File: src/rtl/wb_port_arbiter.sv
// ---------------------------------------------------------------------------
// wb_port_arbiter
// Two-master to one-slave Wishbone arbiter. It merges the instruction-fetch
// port (master I, read-only) and the data port (master D) onto one L2-side
// Wishbone bus. One master is granted per transaction. When both masters
// request in the same cycle, the grant alternates so that neither is starved.
// A completed-transaction counter is kept for each master.
//
// Ports
//   clk, rst                     clock, synchronous active-high reset
//   i_cyc/i_stb/i_adr            master I request
//   i_dat_s/i_ack                read data / ack returned to master I
//   d_cyc/d_stb/d_we/d_adr/
//   d_sel/d_dat_m                master D request
//   d_dat_s/d_ack                read data / ack returned to master D
//   l2_cyc/l2_stb/l2_we/l2_adr/
//   l2_sel/l2_dat_m              forwarded request to the slave
//   l2_dat_s/l2_ack              slave response
//   i_count/d_count              completed transactions per master (wrapping)
// ---------------------------------------------------------------------------
module wb_port_arbiter #(
    parameter int ADDR_W = 12,
    parameter int DATA_W = 128,
    parameter int SEL_W  = 16
) (
    input  logic              clk,
    input  logic              rst,
    input  logic              i_cyc,
    input  logic              i_stb,
    input  logic [ADDR_W-1:0] i_adr,
    output logic [DATA_W-1:0] i_dat_s,
    output logic              i_ack,
    input  logic              d_cyc,
    input  logic              d_stb,
    input  logic              d_we,
    input  logic [ADDR_W-1:0] d_adr,
    input  logic [SEL_W-1:0]  d_sel,
    input  logic [DATA_W-1:0] d_dat_m,
    output logic [DATA_W-1:0] d_dat_s,
    output logic              d_ack,
    output logic              l2_cyc,
    output logic              l2_stb,
    output logic              l2_we,
    output logic [ADDR_W-1:0] l2_adr,
    output logic [SEL_W-1:0]  l2_sel,
    output logic [DATA_W-1:0] l2_dat_m,
    input  logic [DATA_W-1:0] l2_dat_s,
    input  logic              l2_ack,
    output logic [15:0]       i_count,
    output logic [15:0]       d_count
);

    typedef enum logic [1:0] {
        IDLE    = 2'd0,
        GRANT_I = 2'd1,
        GRANT_D = 2'd2
    } state_t;

    state_t      state_r;
    state_t      state_s;
    logic        last_d_r;   // 1: D was granted most recently, 0: I was
    logic        last_d_s;
    logic        i_done_s;   // I transaction completes at the next edge
    logic        d_done_s;   // D transaction completes at the next edge
    logic [15:0] i_count_r;
    logic [15:0] d_count_r;
    logic        req_i_s;
    logic        req_d_s;

    assign req_i_s = i_cyc & i_stb;
    assign req_d_s = d_cyc & d_stb;
    assign i_count = i_count_r;
    assign d_count = d_count_r;

    // State, fairness pointer and completion counters.
    always_ff @(posedge clk) begin
        if (rst) begin
            state_r   <= IDLE;
            last_d_r  <= 1'b1;
            i_count_r <= 16'd0;
            d_count_r <= 16'd0;
        end else begin
            state_r  <= state_s;
            last_d_r <= last_d_s;
            if (i_done_s) begin
                i_count_r <= i_count_r + 16'd1;
            end else begin
                i_count_r <= i_count_r;
            end
            if (d_done_s) begin
                d_count_r <= d_count_r + 16'd1;
            end else begin
                d_count_r <= d_count_r;
            end
        end
    end

    // Next-state selection and combinational forwarding of the granted master.
    always_comb begin
        state_s  = state_r;
        last_d_s = last_d_r;
        i_done_s = 1'b0;
        d_done_s = 1'b0;
        l2_cyc   = 1'b0;
        l2_stb   = 1'b0;
        l2_we    = 1'b0;
        l2_adr   = {ADDR_W{1'b0}};
        l2_sel   = {SEL_W{1'b0}};
        l2_dat_m = {DATA_W{1'b0}};
        i_ack    = 1'b0;
        i_dat_s  = {DATA_W{1'b0}};
        d_ack    = 1'b0;
        d_dat_s  = {DATA_W{1'b0}};
        case (state_r)
            IDLE: begin
                // On contention, the master that did not win last time is granted.
                if (req_i_s && req_d_s) begin
                    if (last_d_r) begin
                        state_s  = GRANT_I;
                        last_d_s = 1'b0;
                    end else begin
                        state_s  = GRANT_D;
                        last_d_s = 1'b1;
                    end
                end else if (req_i_s) begin
                    state_s  = GRANT_I;
                    last_d_s = 1'b0;
                end else if (req_d_s) begin
                    state_s  = GRANT_D;
                    last_d_s = 1'b1;
                end else begin
                    state_s = IDLE;
                end
            end
            GRANT_I: begin
                // Instruction fetch never writes: full-line read.
                l2_cyc  = i_cyc;
                l2_stb  = i_stb;
                l2_we   = 1'b0;
                l2_adr  = i_adr;
                l2_sel  = {SEL_W{1'b1}};
                i_ack   = l2_ack;
                i_dat_s = l2_dat_s;
                // A dropped CYC aborts the transaction and takes precedence over a stray ack.
                if (!i_cyc) begin
                    state_s = IDLE;
                end else if (l2_ack) begin
                    state_s  = IDLE;
                    i_done_s = 1'b1;
                end else begin
                    state_s = GRANT_I;
                end
            end
            GRANT_D: begin
                l2_cyc   = d_cyc;
                l2_stb   = d_stb;
                l2_we    = d_we;
                l2_adr   = d_adr;
                l2_sel   = d_sel;
                l2_dat_m = d_dat_m;
                d_ack    = l2_ack;
                d_dat_s  = l2_dat_s;
                if (!d_cyc) begin
                    state_s = IDLE;
                end else if (l2_ack) begin
                    state_s  = IDLE;
                    d_done_s = 1'b1;
                end else begin
                    state_s = GRANT_D;
                end
            end
            default: begin
                state_s = IDLE;
            end
        endcase
    end

endmodule

File: config.mk
export PLATFORM = ihp-sg13g2
export DESIGN_NAME = wb_port_arbiter
export DESIGN_NICKNAME = d
export VERILOG_FILES = /design/src/rtl/wb_port_arbiter.sv
export SDC_FILE = /design/constraint.sdc
export NUM_CORES = 1
export LEC_CHECK = 0
export BUFFER_PORTS_ARGS = -buffer_cell sg13g2_buf_2
export CORE_AREA = 18 18 239 242
export DETAILED_ROUTE_END_ITERATION = 10
export DIE_AREA = 0 0 257 260
export HOLD_SLACK_MARGIN = 0.1
export PLACE_DENSITY = 0.53
export SLEW_MARGIN = 5
export SYNTH_ARGS = -nofsm -noshare
export SYNTH_HDL_FRONTEND = slang
export SYNTH_SLANG_ARGS = --single-unit
File: constraint.sdc
create_clock -name clk -period 1.35 [get_ports clk]
set_clock_uncertainty 0.15 [all_clocks]
set_input_delay 0.0675 -clock clk [delete_from_list [all_inputs] [get_ports clk]]
set_output_delay 0.0675 -clock clk [all_outputs]
set_load 0.05 [all_outputs]
## Yosys cells after proc, flatten, opt, wreduce, memory -nomap -nowiden

Cells that the tools add are included.

- Register bits: 35
- Output and inout port bits: 449
- Word-level logic and storage cells: 42

- Add/subtract/negate cells: 2
- Reduce and logical (&&, ||, !) cells: 4
- Bitwise logic cells: 2
- Muxes and demuxes: 28
- Equal/unequal tests: 2

Operator list:

| kind | count |
|---|---|
| $mux 128 | 3 |
| $add 16x1->16 const B | 2 |
| $pmux 16 s2 | 1 |
| $pmux 12 s2 | 1 |
| $mux 1 | 14 |
| $mux 2 | 6 |
| $pmux 2 s3 | 1 |
| $pmux 1 s2 | 2 |
| $reduce_bool 3->1 | 1 |
| $and 1x1->1 | 2 |
| $eq 2x1->1 const B | 1 |
| $eq 2x2->1 const B | 1 |
| $logic_not 2->1 | 1 |
| $reduce_and 2->1 | 1 |
| $logic_and 1x1->1 | 1 |

## Logic depth before layout (Yosys ltp)

Gate-level depths: netlist (run 1).

- Word-level depth: 5
- Depth in mapped cells: 8
- Gate-level depth less buffers: 4

## Worst setup path before layout (run 1)

OpenSTA, ideal clock, no wires.

- Kind: reg-to-reg
- Start: register i_count_r[1], in the netlist i_count[1]
- End: register i_count_r[8], in the netlist i_count[8]
- Cell stages (with the launch flop): 7
- Clock period less this slack: 1.378 ns
- Buffers on the path: 2
- Slack: -0.028 ns
- Library setup time: 0.122 ns
- Arrival: 1.106 ns
- Cell sequence: dfrbpq_1 > and4_1 > nand4_1 > buf_2 > buf_4 > nor2b_1 > mux2_1

- Cells in the longest elaborated chain, start to end: 1

RTL lines:

| element | line | RTL |
|---|---|---|
| start, declared | 65 | `logic [15:0] i_count_r;` |
| start signal, assigned | 86 | `i_count_r <= i_count_r + 16'd1;` |
| start signal, assigned | 88 | `i_count_r <= i_count_r;` |
| $add 16x1->16 | 86 |  |

Every way passes these cells.
A chain may end at the register's enable or synchronous reset.

## Worst setup path after layout (run 1)

- Start: register state_r[0]
- End: output l2_dat_m[15]

- Cells in the longest elaborated chain, start to end: 2

RTL lines:

| element | line | RTL |
|---|---|---|
| start, declared | 59 | `state_t state_r;` |
| start signal, assigned | 83 | `state_r <= state_s;` |
| $eq 2x2->1 | 114 | `case (state_r)` |
| $mux 128 | 114 |  |
| end, declared | 46 | `output logic [DATA_W-1:0] l2_dat_m,` |

Every way passes these cells.

==> reports/metrics.yaml, run 1 <==
yosys:
  yosysUniqueCellTypes: 34
  syn-mean-instance-area_sq_um: 11.47
  synthCells: 695
  ys_seq_area_share_pct: 21.50
  yosys_warnings: 1
  ys.flop_type: "dfrbpq_1"
  synth_seq_cells: 35
  synth_top_cell_area_share_pct: 44.49
  synth_top_cells_by_area: "and2_1 44%, dfrbpq_1 22%, buf_2 5.1%"
  yosysTopAreaCell: "and2_1"
  syn_area_sq_mm: 0.007974
power:
  max-vdd-ir-drop_mv: 5.896
  p_per_area_mw_per_mm2: 217.2
  p_total_mw: 4.584
  p_leak_nw: 2071
final_layout:
  area_growth_syn_to_layout_pct: 164.6
  fin_cells: 1568
  drive_gt1_share_pct: 56.25
  finalNetCount: 1867
  fill_cells: 2944
  antenna_cells: 0
grt:
  overflow: 0
  grt_pass1_wl_microns: 77320
  antenna_found_initial: 0
  track_usage_pct: 10.88
  first_global_vias: 8283
  grt_max_degree: 9
clock_tree:
  numCtsBuffers: 9
  clk_pin_slew_worst_paths_ps: 30
  clockBufferDepth: 2
  cts-root-buf: "buf_8"
  insertion_delay_ps: 170
  cts_tree: "done"
  clock_sinks: 35
  htree_levels: 3
sta:
  setup_ws_ps: -4.121
  fanout_violations: 0
  timing.slew.headroom_pct: 92.87
  drv_slew: 0
  max_freq_mhz: 738.5
  min_period_over_period_pct: 100.3
  rsz0062_at_grt: "yes"
  hold_viol: 0
  setup_viol: 1
  period_needed_ps: 1354
  tightest_slew_ps: 178.7
worst_setup_path:
  criticalPathCategory: "reg2out"
  r2r_setup_slack_ps: 40
  cp_data_arrival_time_ps: 1140
  slowest_delay_ps: 190
  cp_max_fo: 8
  cp_common_cell: "buf_8"
  crit_start: "state_r[0]"
  endpoint: "l2_dat_m[15]"
  startpoint_type: "flop"
  crit_path_top_delay_cell: "dfrbpq_2"
  end_kind: "primary output"
  critical_path.cell_chain: "buf_8 > nor2b_2 > buf_8 > buf_8 > buf_2 > and2_1 > buf_4"
  worstPathRequired_ps: 1130
  timing.rr.start: "state_r[0]"
  r2r_cells: 7
  timing.rr.end: "d_count[11]"
run:
  maxCapViolCount: 0
die:
  initial_utilization_pct: 16.23
  row_count: 59
  tap_cells: 0
  io_pins: 753
  dieArea_sq_mm: 0.06682
  dieHeight_microns: 260
  dieWidth_microns: 257
  core_sq_mm: 0.04914
placed_design:
  place_inst: 1538
  dp_hpwl_microns: 52130
  io_buffer_count: 752
  globalplace.congestion: 0.7479
route:
  drt_first_pass_iters: 4
  drc: 0
  via_count: 8462
  viasPerCell: 5.397
  wl_per_cell_microns: 40.04
  wirelength_microns: 62780
  ant_nets: 0
  drtIter0Drc: 599
status:
  violations: "setup timing"
  status: "finished with violations"
min_path:
  hold_path.class: "in2reg"
metrics by stage:
| stage | utilization, % | setup slack, ps | area, sq um | hold WS, ps | TNS (ps) |
|---|---|---|---|---|---|
| 3_3_place_gp | 31.52 | 18.80 | 15490 | 157.0 | 0 |
| 6_report | 42.95 | -4.121 | 21100 | 113.8 | -4.121 |
| 2_1_floorplan | - | 9.984 | 8226 | 42.97 | 0 |
| 4_1_cts | 36.19 | -18.84 | 17780 | 102.2 | -32.30 |
| 3_5_place_dp | 31.55 | -16.40 | 15500 | 167.2 | -80.99 |
| 5_1_grt | 42.95 | -63.29 | 21100 | 147.9 | -5280 |
cell type report:
class                   instances  area (sq um)  share of cell area [%]
flip-flops and latches         35          1724                   8.168
clock buffers                  11         226.8                   1.075
inverters                      25         137.9                  0.6534
clock inverters                 5         27.22                  0.1290
tie cells                      35         254.0                   1.204
repair buffers                888         13250                   62.76
multi-input cells             569          5489                   26.01
layer usage:
layer	up-vias	wire (microns)	track usage (%)
Metal1	3908	-	-
Metal5	-	128	0
Metal3	349	28070	18.33
Metal2	4197	31960	25.31
Metal4	8	2620	0.5033
cell families after synthesis:
logic type	count (synthesis)	share of synthesized area (%)
buffers and inverters	90	10.19
other	1	0.09102
AND/OR/NAND/NOR	489	56.34
AO/OA/AOI/OAI	62	8.322
XOR/XNOR	12	2.184
flip-flops	35	21.50
multiplexers	6	1.365
layout by cell type (no fill, tap or decap):
cell type,n
mux2_1,6
and4_1,1
a21oi_1,11
dfrbpq_1,30
buf_16,23
inv_2,1
nor3_1,8
and2_1,374
buf_8,264
o21ai_1,16
nor4_2,2
and2_2,17
or2_1,2
inv_1,29
nand2_1,14
nand3b_1,2
buf_1,41
xor2_1,3
and3_1,2
tiehi,35
xnor2_1,9
nor2_1,23
or4_1,5
a22oi_1,13
a221oi_1,2
nor2b_2,3
dfrbpq_2,5
a21oi_2,3
or3_1,6
buf_2,441
a21o_1,17
nand4_1,8
nand2b_1,2
or3_2,2
nor2b_1,7
dlygate4sd3_1,9
buf_4,121
nand3_1,11
worst min path at each step:
stage | startpoint | end | cells past startpoint
finish | l2_ack | i_count[0] | 5
global route | d_cyc | d_count[4] | 6
CTS | l2_ack | i_count[0] | 5
detailed placement | i_cyc | state_r[0] | 3
global placement | i_cyc | state_r[0] | 3
floorplan | i_cyc | state_r[0] | 2
where the power goes:
group	internal, mW	switching (mW)
Sequential	1.41	0.00328
Clock	0.517	0.309
Combinational	1.12	1.22
Total	3.05	1.54
synth_stat cells (8+ instances only):
library cell,n
nand2_1,14
o21ai_1,16
buf_1,14
nor2_1,23
dfrbpq_1,35
nand4_1,8
nor2b_1,9
nor3_1,8
a22oi_1,13
nand3_1,11
inv_1,25
and2_1,391
xnor2_1,9
a21o_1,17
a21oi_1,13
buf_2,45
registers in the layout, summed over array words and instances, names as in the netlist:
register  count
i_count      16
state_r       2
d_count      16
last_d_r      1
critical path, delay by kind of cell (launching register included):
family	cells	cell delay, ps
buffers and inverters	5	550
DFF	1	190
and+or+nand+nor	2	210
what timing repair did:
action | in CTS | in global routing
gates resized for setup | 313 | 421
pin swaps | 1 | 99
endpoints found under the setup margin | 365 | 377
setup buffers | 2 | 4
hold endpoints to repair | 14 | 0
hold buffers | 9 | 0
Note: power is estimated with default switching activity, not from simulation.
==> run 2: changes to the inputs <==
SKIP_CTS_REPAIR_TIMING = 1   (was default)
==> run 2 against run 1 <==
  * The flow still finishes with violations (setup timing)
  * Highest routed layer unchanged
  * Setup slack worse by 11 ps
  * Cell count down 0.38%
  * Register-to-register slack about the same
  * Critical path depth up 1
  * Cell area down 1.9%
  * Die area unchanged
  * Clock power about the same
  * Power down 1.2%
  * Critical endpoint is now l2_adr[6]
  * Hold slack worse by 23 ps
  * Utilization down 0.83 points
  * Wire length down 0.95%
==> reports/metrics.yaml, run 2 (same netlist as run 1, synthesis figures left out) <==
status:
  status: "finished with violations"
  violations: "setup timing"
sta:
  max_freq_mhz: 732.6
  drv_slew: 0
  setup_viol: 3
  tightest_slew_ps: 178.0
  fanout_violations: 0
  rsz0062_at_grt: "yes"
  period_needed_ps: 1365
  fin_setup_tns_ps: -25.30
  min_period_over_period_pct: 101.1
  hold_viol: 0
  setup_ws_ps: -15.00
  hold_slack_ps: 90.69
  timing.slew.headroom_pct: 92.90
worst_setup_path:
  timing.rr.start: "state_r[0]"
  startpoint_type: "flop"
  criticalPathCategory: "reg2out"
  r2r_cells: 8
  end_kind: "primary output"
  cp_max_fo: 7
  endpoint: "l2_adr[6]"
  cp_data_arrival_time_ps: 1150
  timing.rr.end: "d_count[12]"
  r2r_setup_slack_ps: 50
  worstPathRequired_ps: 1130
  crit_start: "state_r[0]"
clock_tree:
  clk_pin_slew_worst_paths_ps: 30
  clockBufferDepth: 2
  cts-root-buf: "buf_8"
  clock_sinks: 35
  cts_tree: "done"
  insertion_delay_ps: 170
  htree_levels: 3
  numCtsBuffers: 9
grt:
  first_global_vias: 8100
  grt_max_degree: 9
  overflow: 0
  antenna_found_initial: 0
  track_usage_pct: 10.56
  grt_pass1_wl_microns: 75030
route:
  dr_wl_metal4_microns: 3140
  metal3_length_microns: 27660
  drt_first_pass_iters: 4
  ant_nets: 0
  wl_per_cell_microns: 39.81
  viasPerCell: 5.355
  drc: 0
  wl_metal2_microns: 31240
  drtIter0Drc: 544
  wirelength_microns: 62180
  via_count: 8364
die:
  row_count: 59
  dieArea_sq_mm: 0.06682
  dieHeight_microns: 260
  io_pins: 753
  tap_cells: 0
  initial_utilization_pct: 16.23
  dieWidth_microns: 257
  core_sq_mm: 0.04914
placed_design:
  post-place-ws_ps: -16.40
  globalplace.congestion: 0.7479
  place_inst: 1538
  io_buffer_count: 752
  dpl-instance-area_sq_mm: 0.01550
  dp_hpwl_microns: 52130
final_layout:
  stdcell_area_sq_mm: 0.02069
  area_growth_syn_to_layout_pct: 159.5
  fin_cells: 1562
  multiInputGateArea_sq_mm: 0.005472
  drive_gt1_share_pct: 55.76
  finalNetCount: 1861
  antenna_cells: 0
  final_common_cell: "buf_2"
  seq_area_sq_mm: 0.001722
  fill_cells: 2984
  utilization_pct: 42.11
  final_cell_mix: "453 x buf_2, 383 x and2_1, 254 x buf_8, 124 x buf_4, 39 x buf_1"
power:
  p_leak_nw: 2080
  max-vdd-ir-drop_mv: 5.881
  p_total_mw: 4.529
  p_per_area_mw_per_mm2: 218.9
run:
  maxCapViolCount: 0
min_path:
  hold_path.class: "in2reg"
  hp-start: "i_cyc"
run 2: cell count changes in the layout (fill, tap and decap cells not counted), moves of 2 or more:
cell	previous run	this run
buf_2	441	453
buf_8	264	254
and2_1	374	383
and2_2	17	8
buf_16	23	18
dlygate4sd3_1	9	5
buf_4	121	124
buf_1	41	39
run 2: worst min path at each step:
stage | endpoint | depth (start not counted)
after global routing | state_r[1] | 4
final | i_count[2] | 5
after floorplan | state_r[0] | 2
after detailed placement | state_r[0] | 3
after global placement | state_r[0] | 3
after CTS | state_r[0] | 3
run 2: critical path, stage by stage (launching register included):
cell      delay, ps
dfrbpq_2        190
buf_8            70
nor2b_2         140
buf_8           140
buf_16          100
buf_16           70
a22oi_1          70
inv_1            80
buf_8           100
run 2: power by group:
group          switching, mW  total, mW  internal, mW
Clock                  0.307      0.825         0.517
Sequential           0.00326       1.41          1.41
Combinational           1.21       2.29          1.08
run 2: final cells by class:
class | instances | share of cell area (%)
clock buffer | 11 | 1.096
tie | 35 | 1.228
inverter | 25 | 0.6576
clock inverter | 5 | 0.1315
sequential | 35 | 8.321
timing repair buffer | 882 | 62.12
multi-input combinational | 569 | 26.44
run 2: metal layers:
layer,up-vias,track usage (%),share of wire [%]
Metal1,3891,-,-
Metal2,4130,24.48,50
Metal3,335,18.05,44
Metal4,8,0.2803,5.1
Metal5,-,0,0.22
==> run 3: changes to the inputs <==
BUFFER_PORTS_ARGS = -buffer_cell sg13g2_buf_4   (was -buffer_cell sg13g2_buf_2)
==> run 3 against run 2 <==
  * The run now ends clean
  * Fmax up 3.5%
  * Sequential power hardly changed
  * Via count shrank 4.8%
  * Power is 4.2% higher
  * Wire length grew 5.4%
  * Register-to-register slack gained 30 ps
  * First-iteration DRC count shrank 23%
  * Critical endpoint is now i_dat_s[81]
  * Flip-flop and latch count unchanged
  * Hold slack gained 23 ps
  * Largest cell class unchanged
  * Cell area is 10% higher
==> reports/metrics.yaml, run 3 (same netlist as run 1, synthesis figures left out) <==
final_layout:
  area_growth_syn_to_layout_pct: 185.6
  fin_cells: 1559
  multiInputGateArea_sq_mm: 0.005472
  final_common_cell: "buf_4"
  antenna_cells: 0
  drive_gt1_share_pct: 55.93
  fill_cells: 3015
  seq_area_sq_mm: 0.001720
  finalNetCount: 1858
  final_cell_mix: "533 x buf_4, 377 x and2_1, 281 x buf_8, 35 x tiehi, 34 x buf_1"
sta:
  timing.slew.headroom_pct: 88.57
  drv_slew: 0
  period_needed_ps: 1319
  setup_viol: 0
  hold_slack_ps: 114.2
  max_freq_mhz: 758.3
  tightest_slew_ps: 286.7
  hold_viol: 0
  rsz0062_at_grt: "yes"
  fanout_violations: 0
  min_period_over_period_pct: 97.69
die:
  core_sq_mm: 0.04914
  dieWidth_microns: 257
  dieArea_sq_mm: 0.06682
  initial_utilization_pct: 16.23
  row_count: 59
  dieHeight_microns: 260
  tap_cells: 0
  io_pins: 753
power:
  p_switching_mw: 1.513
  p_comb_share_pct: 52.7
  p_per_area_mw_per_mm2: 207.1
  power.share.clock_pct: 17.4
  internal_power_mw: 3.202
  max-vdd-ir-drop_mv: 3.334
  p_total_mw: 4.718
  seqPwrFrac_pct: 29.9
  p_leak_nw: 1975
  sw_frac_of_total_pct: 32.08
route:
  drt_first_pass_iters: 5
  wl_per_cell_microns: 42.05
  drc: 0
  ant_nets: 0
  wirelength_microns: 65560
  via_count: 7959
  viasPerCell: 5.105
  drtIter0Drc: 420
grt:
  grt_max_degree: 9
  track_usage_pct: 11.94
  first_global_vias: 8053
  antenna_found_initial: 0
  grt_pass1_wl_microns: 82300
  overflow: 0
worst_setup_path:
  crit_path_top_delay_cell: "dfrbpq_1"
  startpoint_type: "flop"
  critical_path.cell_chain: "buf_2 > nor2b_2 > buf_8 > buf_4 > buf_8 > and2_1 > buf_8"
  cp_data_arrival_time_ps: 1100
  cpLargestDelayFamily: "buffers and inverters"
  slowest_delay_ps: 180
  cp_common_cell: "buf_8"
  worstPathRequired_ps: 1130
  criticalPathCategory: "reg2out"
  crit_buf_inv: 5
  cp_max_fo: 7
  end_kind: "primary output"
clock_tree:
  cts_tree: "done"
  htree_levels: 3
  clk_pin_slew_worst_paths_ps: 30
  numCtsBuffers: 9
  clockBufferDepth: 2
  clock_sinks: 35
  cts-root-buf: "buf_8"
  insertion_delay_ps: 170
status:
  status: "finished clean"
min_path:
  hold_path.class: "in2reg"
placed_design:
  dp_hpwl_microns: 59180
  io_buffer_count: 752
  place_inst: 1528
  globalplace.congestion: 0.7360
run:
  maxCapViolCount: 0
-- run 3: changes by cell type in the layout (fill, tap and decap cells not counted), sizes merged --
cell         previous run  this run
buf                   888       881
dlygate4sd3             5         9
-- run 3: power by group through the flow --
stage	logic [mW]	clock network (mW)	registers (mW)
final	2.48	0.820	1.41
after global routing	2.57	0.888	1.41
after CTS	2.11	0.845	1.41
after detailed placement	2.10	0	1.42
after global placement	2.10	0	1.42
after floorplan	0.954	0	1.43
-- run 3: stage by stage --
stage / util, % / instance area (sq um) / setup WS (ps) / TNS (ps)
floorplan: - / 8226 / 9.984 / 0
global placement: 39.70 / 19500 / 2.182 / 0
detailed placement: 39.70 / 19500 / -11.11 / -34.13
CTS: 40.21 / 19760 / -208.1 / -34020
global route: 46.35 / 22780 / -55.94 / -2504
finish: 46.35 / 22780 / 31.21 / 0
-- run 3: worst paths after layout --
path                                  from           to  slack [ps]  cells past startpoint
worst max-delay path            state_r[0]  i_dat_s[81]          30                      7
worst min-delay path                l2_ack   i_count[0]         110                      5
worst max register to register  d_count[3]  d_count[14]          80                      5
worst min register to register  i_count[9]   i_count[9]         180                      2
-- run 3: routing by layer --
layer | vias up | GRT usage [%] | part of all wire (%) | routed length (microns)
Metal4 | 10 | 0.1657 | 2.4 | 1573
Metal2 | 3883 | 27.91 | 51 | 33380
Metal5 | - | 0 | 0.081 | 53
Metal3 | 184 | 20.33 | 47 | 30560
Metal1 | 3882 | - | - | -
-- run 3: worst register-to-register path, stage by stage (launching register included) --
cell and delay, ps:
dfrbpq_1 190, nand4_1 160, or4_1 240, buf_1 110, nor4_2 110, mux2_1 190
-- run 3: final cells by class --
class                   instances  area share, %
inverters                      25         0.5975
tie cells                      35          1.115
flip-flops and latches         35          7.552
clock buffers                  11         0.9958
clock inverters                 5         0.1195
multi-input cells             569          24.03
repair buffers                879          65.59
